### src/rtl/gray_count_decoder.sv
// Gray-code receiver: registers an incoming Gray sample, decodes it to binary
// and classifies it against the previous accepted sample as +1, -1, hold or
// an illegal jump. Tracks a saturating error count and a lock indication.
module gray_count_decoder #(
  parameter int N        = 4,
  parameter int ERR_W    = 8,
  parameter int LOCK_CNT = 4
) (
  input  logic             clk,
  input  logic             reset,
  input  logic [N-1:0]     gray_in,
  input  logic             gray_valid,
  output logic [N-1:0]     bin_out,
  output logic             bin_valid,
  output logic             step_up,
  output logic             step_down,
  output logic             err,
  output logic [ERR_W-1:0] err_count,
  output logic             locked
);

  typedef enum logic [1:0] {
    UNSYNC = 2'd0,
    TRACK  = 2'd1,
    LOCKED = 2'd2
  } state_t;

  state_t         state;
  logic [N-1:0]   gray_s1;
  logic           valid_s1;
  logic [N-1:0]   bin_dec;
  logic [N-1:0]   prev_bin;
  logic [N-1:0]   diff;
  logic [7:0]     lock_cnt;
  logic           is_up;
  logic           is_down;
  logic           is_hold;

  // Each binary bit is the XOR of all Gray bits at or above its position;
  // writing it as a reduction avoids a ripple chain through bin_dec itself.
  generate
    for (genvar gi = 0; gi < N; gi++) begin : g_decode
      assign bin_dec[gi] = ^gray_s1[N-1:gi];
    end
  endgenerate

  // Modular difference against the last accepted sample drives classification.
  assign diff    = bin_dec - prev_bin;
  assign is_up   = (diff == N'(1));
  assign is_down = (diff == {N{1'b1}});
  assign is_hold = (diff == '0);
  assign bin_out = prev_bin;

  // Stage 1: capture the raw Gray sample and its qualifier.
  always_ff @(posedge clk) begin
    if (!reset) begin
      gray_s1  <= '0;
      valid_s1 <= 1'b0;
    end else begin
      gray_s1  <= gray_in;
      valid_s1 <= gray_valid;
    end
  end

  // Stage 2: decode, classify, run the lock FSM and register every output.
  always_ff @(posedge clk) begin
    if (!reset) begin
      state     <= UNSYNC;
      prev_bin  <= '0;
      bin_valid <= 1'b0;
      step_up   <= 1'b0;
      step_down <= 1'b0;
      err       <= 1'b0;
      err_count <= '0;
      locked    <= 1'b0;
      lock_cnt  <= 8'd0;
    end else begin
      bin_valid <= valid_s1;
      step_up   <= 1'b0;
      step_down <= 1'b0;
      err       <= 1'b0;
      if (valid_s1) begin
        // prev follows every accepted sample, errors included, so a single
        // glitch produces one error rather than a cascade.
        prev_bin <= bin_dec;
        case (state)
          UNSYNC: begin
            state    <= TRACK;
            lock_cnt <= 8'd0;
          end
          TRACK: begin
            if (is_up || is_down) begin
              step_up   <= is_up;
              step_down <= is_down;
              lock_cnt  <= lock_cnt + 8'd1;
              if (lock_cnt == 8'(LOCK_CNT - 1)) begin
                state  <= LOCKED;
                locked <= 1'b1;
              end
            end else if (!is_hold) begin
              err      <= 1'b1;
              lock_cnt <= 8'd0;
              if (err_count != {ERR_W{1'b1}}) begin
                err_count <= err_count + ERR_W'(1);
              end
            end
          end
          LOCKED: begin
            if (is_up || is_down) begin
              step_up   <= is_up;
              step_down <= is_down;
            end else if (!is_hold) begin
              err      <= 1'b1;
              locked   <= 1'b0;
              lock_cnt <= 8'd0;
              state    <= TRACK;
              if (err_count != {ERR_W{1'b1}}) begin
                err_count <= err_count + ERR_W'(1);
              end
            end
          end
          default: begin
            state <= UNSYNC;
          end
        endcase
      end
    end
  end

endmodule

### config.mk
export PLATFORM = asap7
export DESIGN_NAME = gray_count_decoder
export DESIGN_NICKNAME = d
export VERILOG_FILES = /design/src/rtl/gray_count_decoder.sv
export SDC_FILE = /design/constraint.sdc
export NUM_CORES = 1
export LEC_CHECK = 0
export BUFFER_PORTS_ARGS = -buffer_cell BUFx2_ASAP7_75t_R
export CAP_MARGIN = 20
export CORE_MARGIN = 1.5
export CORE_UTILIZATION = 35
export CORNER = WC
export CTS_CLUSTER_SIZE = 10
export DETAILED_ROUTE_END_ITERATION = 8
export HOLD_SLACK_MARGIN = 5.0
export SKIP_LAST_GASP = 1
export SYNTH_ARGS = -nofsm -noshare
export SYNTH_HDL_FRONTEND = slang
export SYNTH_SLANG_ARGS = --single-unit
### constraint.sdc
# times in ps, capacitances in fF
create_clock -name clk -period 1100 [get_ports clk]
set_input_delay 165 -clock clk [delete_from_list [all_inputs] [get_ports clk]]
set_output_delay 165 -clock clk [all_outputs]
set_load 1 [all_outputs]
==> out/results.tsv, run 1 <==
stage	metric	value	unit
route	m3_length	236	um
synth	synthCells	237	
synth	async_flop_share	0	
floorplanning	initial_utilization	0.363	
route	routed_wl	493	um
route	wl_per_cell	1.58	um
sta	tns	0	ps
setup_path	crit_path_end_kind	register	
pwr	vdd_drop_max	0.395	mV
pwr	power.switching	18.9	uW
synth	ys_top_cells_by_count	INVx1, DFFHQNx1, AO21x1, OA211x2, AND2x2	
sta	rsz0062_at_grt	false	
pwr	leakagePower	0.380	uW
synth	synth_flop_cell	DFFHQNx1	
pwr	p_per_area	1880	nW/um2
floorplanning	rows	33	
cells_and_area	layout.nets	253	
clocking	cts_hold_buf	0	
cells_and_area	fillCellCount	417	
sta	relSlewSlack	0.518	
min_path	hp-class	register to register	
sta	worst_pin_slew	154	ps
clocking	cts_setup_buffers	0	
cells_and_area	drive_gt1_frac	0.398	
pwr	post-layout-total-power	60.2	uW
floorplanning	ioPinCount	24	
clocking	cts_sinks	32	
clocking	cts_resized	0	
setup_path	worstSetupStartpointType	register	
place	portBuffers	23	
run_status	outcome	complete, no violations	
pwr	p_comb_frac	0.272	
route	drc	0	
place	place_congestion	0.500	
cells_and_area	syn2layout_area_growth	7.85	%
global_route	grt_max_degree	30	
setup_path	crit_fanout	15	
synth	synthTopCellsByArea	DFFHQNx1, OA211x2, AO21x1	
clocking	clkSlewWorstSetupHoldPaths	46	ps
synth	synth_nets	245	
route	drt_iter0_drc	77	
sta	min_period_over_period	0.721	
synth	yosys_warnings	1	
pwr	p_seq_frac	0.477	
place	hpwlAfterDp	367	um
clocking	cts_buffer_depth	2	
sta	slew_violations	0	
global_route	grtUsageTotal	0.0417	
setup_path	cp.arrival	847	ps
route	viasPerCell	6.29	
run	maxCapViolations	0	
clocking	cts_root_buf	BUFx2	
setup_path	path_class	register to register	
sta	layout_min_cycle_time	793	ps
global_route	grt_pass1_wl	820	um
cells_and_area	n_antenna_cell	0	
pwr	internal_power	40.9	uW
synth	ys_seq_elements	32	
floorplanning	fp.dieW	12.2	um
synth	seq_area_frac_synth	0.314	
route	drt_pass1_iterations	2	
route	m4_length	44	um
pwr	p_sw_frac	0.314	
floorplanning	die_h	12.2	um
sta	setup_viol	0	
clocking	cts_tree	built	
clocking	clock_latency	76	ps
synth	yosys.area.top_type	DFFHQNx1	
route	drtAntennaViolNets	0	
floorplanning	die_area	149	um2
pwr	clkPwrFrac	0.251	
clocking	cts-buffers-inserted	5	
route	num_vias	1962	
setup_path	crit_required	1154	ps
synth	syn_area	29.7	um2
route	m2_length	200	um
floorplanning	core	81.8	um2
synth	yosys.cell_types.count	36	
clocking	cts_max_level	2	
sta	fmax	1260	MHz
synth	yosysMostFrequentCell	INVx1	
synth	synth_top_area_frac	0.314	
global_route	grt_pass1_vias	1812	
sta	fin_worst_skew	7.67	ps
sta	hold_violations	0	
synth	postSynthAreaPerCell	0.125	um2
global_route	gr-total-overflow	0	
==> sequential cells by signal (all words and copies together), names as in the netlist, 2 cells and up <==
register   flops
bin_out        4
err_count      8
gray_s1        4
lock_cnt       8
state          2
==> power groups by stage <==
stage               Combinational (uW)  Clock [uW]  Sequential, uW
floorplan                         15.6           0            29.5
finish                            16.4        15.1            28.7
CTS                               16.5        15.4            28.7
global route                      17.2        16.3            28.8
detailed placement                16.5           0            29.9
global placement                  16.4           0            29.9
==> layer usage <==
layer / global-route usage / vias to the layer above / part of all wire
M1: - / 813 / -
M2: 0.0916 / 1040 / 0.41
M3: 0.0814 / 88 / 0.48
M4: 0.0202 / 21 / 0.089
M5: 0.00986 / 0 / 0.024
M6: 0 / 0 / 0
M7: 0 / - / 0
==> worst paths after layout <==
check	from	to	slack [ps]	cells past startpoint
min reg2reg	err_count[7]$_SDFFE_PN0P_	err_count[7]$_SDFFE_PN0P_	90	1
min	err_count[7]$_SDFFE_PN0P_	err_count[7]$_SDFFE_PN0P_	90	1
max reg2reg	gray_s1[3]$_SDFF_PN0_	lock_cnt[3]$_SDFFE_PN0P_	307	12
max	gray_s1[3]$_SDFF_PN0_	lock_cnt[3]$_SDFFE_PN0P_	307	12
==> logic make-up (layout without fill, tap and decap cells) <==
family | after synthesis | count (layout) | share of synthesized area
buffers and inverters | 55 | 64 | 0.112
XOR/XNOR | 11 | 11 | 0.0603
AO/OA/AOI/OAI | 60 | 60 | 0.245
adder cells (fa/ha/maj) | 1 | 1 | 0.00687
flip-flops | 32 | 32 | 0.314
AND/OR/NAND/NOR | 78 | 78 | 0.262
==> placed cells by master (no fill, tap or decap) <==
cell / Yosys / routed
OR4x2: 3 / 3
AO221x2: 1 / 1
AO22x2: 1 / 1
AOI211x1: 1 / 1
OR2x2: 8 / 8
AND3x1: 8 / 8
AND3x2: 2 / 2
INVx1: 33 / 33
NOR3x1: 3 / 3
AND4x1: 4 / 4
FAx1: 1 / 1
OAI21x1: 2 / 2
OA31x2: 1 / 1
AO21x1: 21 / 21
OR4x1: 4 / 4
NAND3x1: 3 / 3
OA21x2: 5 / 5
AND5x1: 2 / 2
DFFHQNx1: 32 / 32
AND5x2: 1 / 1
AOI22x1: 1 / 1
BUFx4f: 0 / 1
OR3x1: 8 / 8
AND4x2: 1 / 1
XNOR2x1: 2 / 2
AOI21x1: 4 / 4
AO31x2: 6 / 6
AND2x2: 13 / 13
XNOR2x2: 6 / 6
XOR2x2: 3 / 3
NOR2x1: 11 / 11
BUFx2: 10 / 30
AO32x1: 1 / 1
NAND2x1: 7 / 7
OA211x2: 16 / 16
==> critical path: stages (launching register included) <==
cell and delay [ps]:
DFFHQNx1 119, XNOR2x1 67, XNOR2x1 61, XNOR2x2 57
NOR2x1 22, FAx1 45, XNOR2x2 64, XNOR2x2 53
AND5x1 63, AND4x1 49, AO31x2 68, AND5x2 68
AO221x2 32
==> cell type report <==
type | instances | area, um2 | share of cell area
repair buffers | 23 | 1.68 | 0.0523
inverters | 33 | 1.44 | 0.0450
multi-input cells | 150 | 17.1 | 0.532
clock buffers | 8 | 0.627 | 0.0196
flip-flops and latches | 32 | 9.33 | 0.291
well taps | 66 | 1.92 | 0.0600
==> per-stage QoR <==
step	util	instance area (um2)	setup slack [ps]	instances	hold slack (ps)
3_3_place_gp	0.384	31.4	322	304	90.7
3_5_place_dp	0.384	31.4	314	304	92.1
2_1_floorplan	-	29.7	332	237	85.8
5_1_grt	0.392	32.1	281	312	96.5
6_report	0.392	32.1	307	312	90.2
4_1_cts	0.392	32.1	304	312	91.7
No activity file was read; power rests on OpenSTA's default activity.
==> run 2: changes to the inputs <==
- ABC_AREA: unset -> 1
- clock period: 1100 -> 810 ps (I/O delays scaled with it)
==> out/results.tsv, run 2 <==
stage	metric	value	unit	change
cells_and_area	fin_area	34.3	um2	+7.0%
cells_and_area	layout_common_cells	INVx1, AOI21x1, DFFHQNx1		
synth	postSynthAreaPerCell	0.119	um2	-4.8%
sta	fmax	1390	MHz	+10%
setup_path	worstSetupStartpointType	register		
global_route	grtUsageTotal	0.0399		-0.00181
synth	synth_nets	265		+8.2%
route	num_vias	1880		-4.2%
place	place_congestion	0.496		-0.90%
run	maxCapViolations	0		unchanged
sta	worst_pin_slew	208	ps	+53.5 ps
floorplanning	die_area	153	um2	+2.4%
sta	slew_violations	0		unchanged
place	hpwlAfterDp	375	um	+2.1%
floorplanning	rows	34		+3.0%
setup_path	crit_slowest_cell	DFFHQNx1		
synth	synth_flop_cell	DFFHQNx1		
sta	rsz0062_at_grt	false		
route	viasPerCell	5.39		-14%
place	place_inst	341		+12%
synth	seq_area_frac_synth	0.304		-0.00970
synth	ys_top_cells_by_count	INVx1, AOI21x1, DFFHQNx1, NAND2x1, OAI21x1		
cells_and_area	drive_gt1_frac	0.253		-0.146
place	placed_area	33.7	um2	+7.0%
clocking	cts_setup_buffers	0		unchanged
route	drc	0		unchanged
pwr	vdd_drop_max	0.673	mV	+70%
setup_path	crit_required	870	ps	-284 ps
pwr	leakagePower	0.397	uW	+4.7%
synth	synthTopCellsByArea	DFFHQNx1, AOI21x1, OAI21x1		
synth	async_flop_share	0		unchanged
setup_path	path_buf_inv	2		+2
cells_and_area	instances_no_fill	349		+12%
synth	yosys.cell_types.count	24		-33%
sta	min_period_over_period	0.886		+0.165
cells_and_area	layout.nets	288		+14%
synth	yosys.area.top_type	DFFHQNx1		
floorplanning	core	85.8	um2	+4.8%
place	portBuffers	23		unchanged
setup_path	cp.arrival	778	ps	-69 ps
route	drt_pass1_iterations	2		unchanged
global_route	grt_pass1_wl	805	um	-1.8%
synth	yosysMostFrequentCell	INVx1		
synth	syn_area	30.7	um2	+3.2%
clocking	cts_sinks	32		unchanged
cells_and_area	multiInputGateArea	18.4	um2	+8.0%
cells_and_area	regArea	9.33	um2	unchanged
setup_path	crit_path_end_kind	register		
synth	ys_seq_elements	32		unchanged
clocking	clkSlewWorstSetupHoldPaths	47	ps	about the same
setup_path	cp_common_cell	AOI21x1		
clocking	cts_resized	0		unchanged
setup_path	path_class	register to register		
sta	relSlewSlack	0.351		-0.167
cells_and_area	syn2layout_area_growth	11.9	%	
clocking	cts_tree	built		
pwr	p_per_area	2410	nW/um2	+28%
setup_path	crit_fanout	8		-7
floorplanning	fp.dieW	12.4	um	+1.2%
clocking	cts_root_buf	BUFx2		
sta	fin_worst_skew	6.71	ps	-0.955 ps
cells_and_area	reg.largest.list	err_count: 8 flops, lock_cnt: 8 flops		
cells_and_area	n_antenna_cell	0		unchanged
route	drt_iter0_drc	32		-58%
synth	yosys_warnings	1		unchanged
floorplanning	ioPinCount	24		unchanged
synth	synthCells	257		+8.4%
route	drtAntennaViolNets	0		unchanged
sta	tns	0	ps	unchanged
route	wl_per_cell	1.33	um	-16%
min_path	hp-class	input port to register		
global_route	grt_max_degree	16		-47%
setup_path	crit_chain	XOR2x1 > XOR2x2 > NOR2x2 > FAx1 > INVx1 > XOR2x2 > INVx1 > AOI21x1 > AOI21x1 > AOI21x1 > NOR2x1 > AOI21x1		
global_route	gr-total-overflow	0		unchanged
floorplanning	initial_utilization	0.358		-0.00577
run_status	outcome	complete, no violations		
sta	setup_viol	0		unchanged
setup_path	crit_family	compound AO/OA/AOI/OAI gates		
route	routed_wl	463	um	-6.1%
clocking	cts_buffer_depth	2		unchanged
synth	synth_top_area_frac	0.304		-0.00970
sta	layout_min_cycle_time	718	ps	-75.1 ps
floorplanning	die_h	12.4	um	+1.2%
sta	hold_violations	0		unchanged
clocking	cts-buffers-inserted	5		unchanged
cells_and_area	final_common_cell	INVx1		
clocking	cts_hold_buf	0		unchanged
setup_path	max_stage_delay	129	ps	+9 ps
cells_and_area	fillCellCount	458		+9.8%
clocking	clock_latency	76	ps	about the same
clocking	cts_max_level	2		unchanged
global_route	grt_pass1_vias	1846		+1.9%
run 2: cell count changes after synthesis, sizes merged, moves of 7 or more:
cell | previous run | this run
AOI21 | 4 | 33
OAI21 | 2 | 25
NAND2 | 7 | 26
AO21 | 21 | 3
INV | 33 | 49
NOR2 | 11 | 26
OA211 | 16 | 1
BUF | 22 | 8
XOR2 | 3 | 17
OR2 | 8 | 0
AND3 | 10 | 3
OR4 | 7 | 0
run 2: final timing paths:
| kind | start | to | slack (ps) | cells past startpoint |
|---|---|---|---|---|
| setup / recovery | gray_s1[3]$_SDFF_PN0_ | lock_cnt[0]$_SDFFE_PN0P_ | 92 | 12 |
| hold / removal | gray_in[2] | gray_s1[2]$_SDFF_PN0_ | 67 | 2 |
| setup reg to reg | gray_s1[3]$_SDFF_PN0_ | lock_cnt[0]$_SDFFE_PN0P_ | 92 | 12 |
| hold reg to reg | err_count[7]$_SDFFE_PN0P_ | err_count[7]$_SDFFE_PN0P_ | 85 | 1 |
run 2: metal layers:
metal  GRT usage  wire, um  up-vias
M4        0.0149        28       12
M3        0.0773       221       43
M7             0         0        -
M5        0.0116        12        0
M2        0.0909       201      981
M6             0         0        0
M1             -         -      844
run 2: logic make-up after synthesis:
| logic type | share of synthesized area |
|---|---|
| adder cells (fa/ha/maj) | 0.00665 |
| AND/OR/NAND/NOR | 0.241 |
| flip-flops | 0.304 |
| XOR/XNOR | 0.0998 |
| buffers and inverters | 0.0951 |
| AO/OA/AOI/OAI | 0.253 |
run 2: layout make-up:
class                      instances  share of cell area
clock buffer                       7              0.0174
clock inverter                     1             0.00212
inverter                          49              0.0629
multi-input combinational        168               0.537
sequential                        32               0.272
tap                               68              0.0578
timing repair buffer              24              0.0510
run 2: where the power goes:
part / internal, uW / switching, uW / leakage (uW) / total [uW]
clock: 8.83 / 12.8 / 0.00955 / 21.6
sequential: 37.7 / 1.30 / 0.0836 / 39.1
combinational: 7.70 / 13.9 / 0.304 / 21.9
total: 54.3 / 28.0 / 0.397 / 82.7
run 2: worst register-to-register path, stage by stage (launching register included):
cell and delay (ps):
DFFHQNx1 129, XOR2x1 71, XOR2x2 71, NOR2x2 28, FAx1 41, INVx1 24
XOR2x2 54, INVx1 15, AOI21x1 53, AOI21x1 71, AOI21x1 83, NOR2x1 39
AOI21x1 23
run 2: through the flow:
stage	total power [uW]	util	setup WS, ps	hold slack (ps)
CTS	83.4	0.400	87.4	64.5
finish	82.7	0.400	92.0	67.3
global route	85.8	0.400	58.6	59.8
floorplan	60.7	-	155	80.4
global placement	62.7	0.392	99.0	85.9
detailed placement	62.8	0.392	91.6	84.8
==> run 3: changes to the inputs <==
- ABC_AREA: 1 -> unset
- clock period: 810 -> 790 ps (I/O delays scaled with it)
==> out/results.tsv, run 3 (synthesis results as in run 1) <==
stage	metric	value	unit	change
route	routed_wl	497	um	+7.3%
cells_and_area	multiInputGateArea	17.1	um2	-7.4%
cells_and_area	drive_gt1_frac	0.406		+0.153
pwr	post-layout-total-power	96.3	uW	+17%
setup_path	crit_required	846	ps	-23 ps
floorplanning	ioPinCount	24		unchanged
place	hpwlAfterDp	366	um	-2.3%
route	drtAntennaViolNets	0		unchanged
route	drt_iter0_drc	42		+31%
sta	setup_viol	0		unchanged
setup_path	crit_fanout	10		+2
sta	fin_worst_skew	10.5	ps	+3.79 ps
floorplanning	die_h	12.2	um	-1.2%
clocking	clkSlewWorstSetupHoldPaths	56	ps	+9 ps
pwr	p_seq_frac	0.413		-0.060
sta	layout_min_cycle_time	765	ps	+47.0 ps
pwr	p_per_area	2940	nW/um2	+22%
global_route	grtUsageTotal	0.0419		+0.00194
clocking	clock_latency	81	ps	+4 ps
route	wl_per_cell	1.58	um	+19%
floorplanning	initial_utilization	0.363		+0.00577
setup_path	path_class	register to register		
cells_and_area	layout_common_cells	INVx1, DFFHQNx1, BUFx2		
clocking	cts_max_level	2		unchanged
sta	hold_ws	57.1	ps	-10.2 ps
pwr	p_comb_frac	0.238		-0.027
clocking	cts_buffer_depth	2		unchanged
sta	slew_violations	0		unchanged
route	m3_length	237	um	+7.2%
clocking	cts_setup_buffers	0		unchanged
clocking	cts-buffers-inserted	5		unchanged
place	place_congestion	0.505		+1.8%
global_route	grt_pass1_wl	827	um	+2.7%
floorplanning	fp.dieW	12.2	um	-1.2%
sta	fmax	1310	MHz	-6.1%
cells_and_area	final_util	0.401		+0.000866
cells_and_area	layout.nets	256		-11%
route	m2_length	206	um	+2.5%
pwr	leakagePower	0.401	uW	+0.88%
route	drc	0		unchanged
place	place_inst	305		-11%
min_path	hp-class	input port to register		
cells_and_area	final_common_cell	INVx1		
cells_and_area	reg.largest.list	err_count: 8 flops, lock_cnt: 8 flops		
sta	min_period_over_period	0.968		+0.0819
place	portBuffers	23		unchanged
cells_and_area	regArea	9.33	um2	unchanged
pwr	p_sw_frac	0.291		-0.0474
setup_path	crit_path_end_kind	register		
route	drt_pass1_iterations	3		+1
cells_and_area	syn2layout_area_growth	10.3	%	
pwr	vdd_drop_max	0.727	mV	+8.0%
pwr	clkPwrFrac	0.349		+0.087
setup_path	cp.arrival	821	ps	+44 ps
clocking	cts_root_buf	BUFx2		
global_route	gr-total-overflow	0		unchanged
sta	worst_pin_slew	149	ps	-58.6 ps
cells_and_area	fillCellCount	430		-6.1%
floorplanning	rows	33		-2.9%
floorplanning	die_area	149	um2	-2.3%
clocking	cts_tree	built		
run	maxCapViolations	0		unchanged
cells_and_area	n_antenna_cell	0		unchanged
sta	tns	0	ps	unchanged
setup_path	worstSetupStartpointType	register		
clocking	cts_hold_buf	0		unchanged
clocking	cts_sinks	32		unchanged
global_route	grt_pass1_vias	1848		+0.11%
pwr	power.switching	28.0	uW	+0.21%
run_status	outcome	complete, no violations		
sta	relSlewSlack	0.534		+0.183
floorplanning	core	81.8	um2	-4.6%
global_route	grt_max_degree	30		+14
route	viasPerCell	6.29		+17%
sta	hold_violations	0		unchanged
clocking	cts_resized	0		unchanged
sta	rsz0062_at_grt	false		
pwr	internal_power	67.9	uW	+25%
route	num_vias	1980		+5.3%
cells_and_area	instances_no_fill	315		-9.7%
route	m4_length	38	um	+36%
run 3: layout make-up:
cell class                      count  share of cell area
Inverter                           33              0.0440
Timing Repair Buffer               26              0.0600
Tap cell                           66              0.0587
Clock inverter                      1             0.00222
Clock buffer                        7              0.0307
Multi-Input combinational cell    150               0.520
Sequential cell                    32               0.284
run 3: critical path: stages (launching register included):
cell and delay [ps]:
DFFHQNx1 101, XNOR2x1 55, XNOR2x1 59, XNOR2x2 70
NOR2x1 24, FAx1 36, XNOR2x2 51, XNOR2x2 62
AOI21x1 21, OA21x2 35, AND3x2 53, AO22x2 59
OA21x2 59, AO221x2 54
run 3: final timing paths:
kind | from | to | slack, ps | cells after the start
max reg2reg | gray_s1[2]$_SDFF_PN0_ | lock_cnt[3]$_SDFFE_PN0P_ | 25 | 13
min reg2reg | err_count[7]$_SDFFE_PN0P_ | err_count[7]$_SDFFE_PN0P_ | 90 | 1
max | gray_s1[2]$_SDFF_PN0_ | lock_cnt[3]$_SDFFE_PN0P_ | 25 | 13
min | gray_valid | valid_s1$_SDFF_PN0_ | 57 | 2
run 3: layer usage:
| layer | vias to the layer above | share of wire | global-route usage |
|---|---|---|---|
| M1 | 818 | - | - |
| M2 | 1067 | 0.41 | 0.0936 |
| M3 | 76 | 0.48 | 0.0792 |
| M4 | 19 | 0.076 | 0.0199 |
| M5 | 0 | 0.028 | 0.0115 |
| M6 | 0 | 0 | 0 |
| M7 | - | 0 | 0 |
run 3: through the flow:
| stage | setup slack, ps | instance area [um2] |
|---|---|---|
| after CTS | 22.4 | 32.6 |
| after global placement | 41.2 | 31.5 |
| after detailed placement | 33.7 | 31.5 |
| after global routing | 0.667 | 32.8 |
| final | 25.0 | 32.8 |
| after floorplan | 22.2 | 29.7 |
run 3: power groups by stage:
stage	Sequential (uW)	Clock [uW]	Combinational, uW
floorplan	41.1	0	21.6
global placement	41.5	0	22.9
detailed placement	41.5	0	22.9
CTS	39.8	34.0	23.0
global route	40.0	35.2	24.2
finish	39.8	33.6	22.9
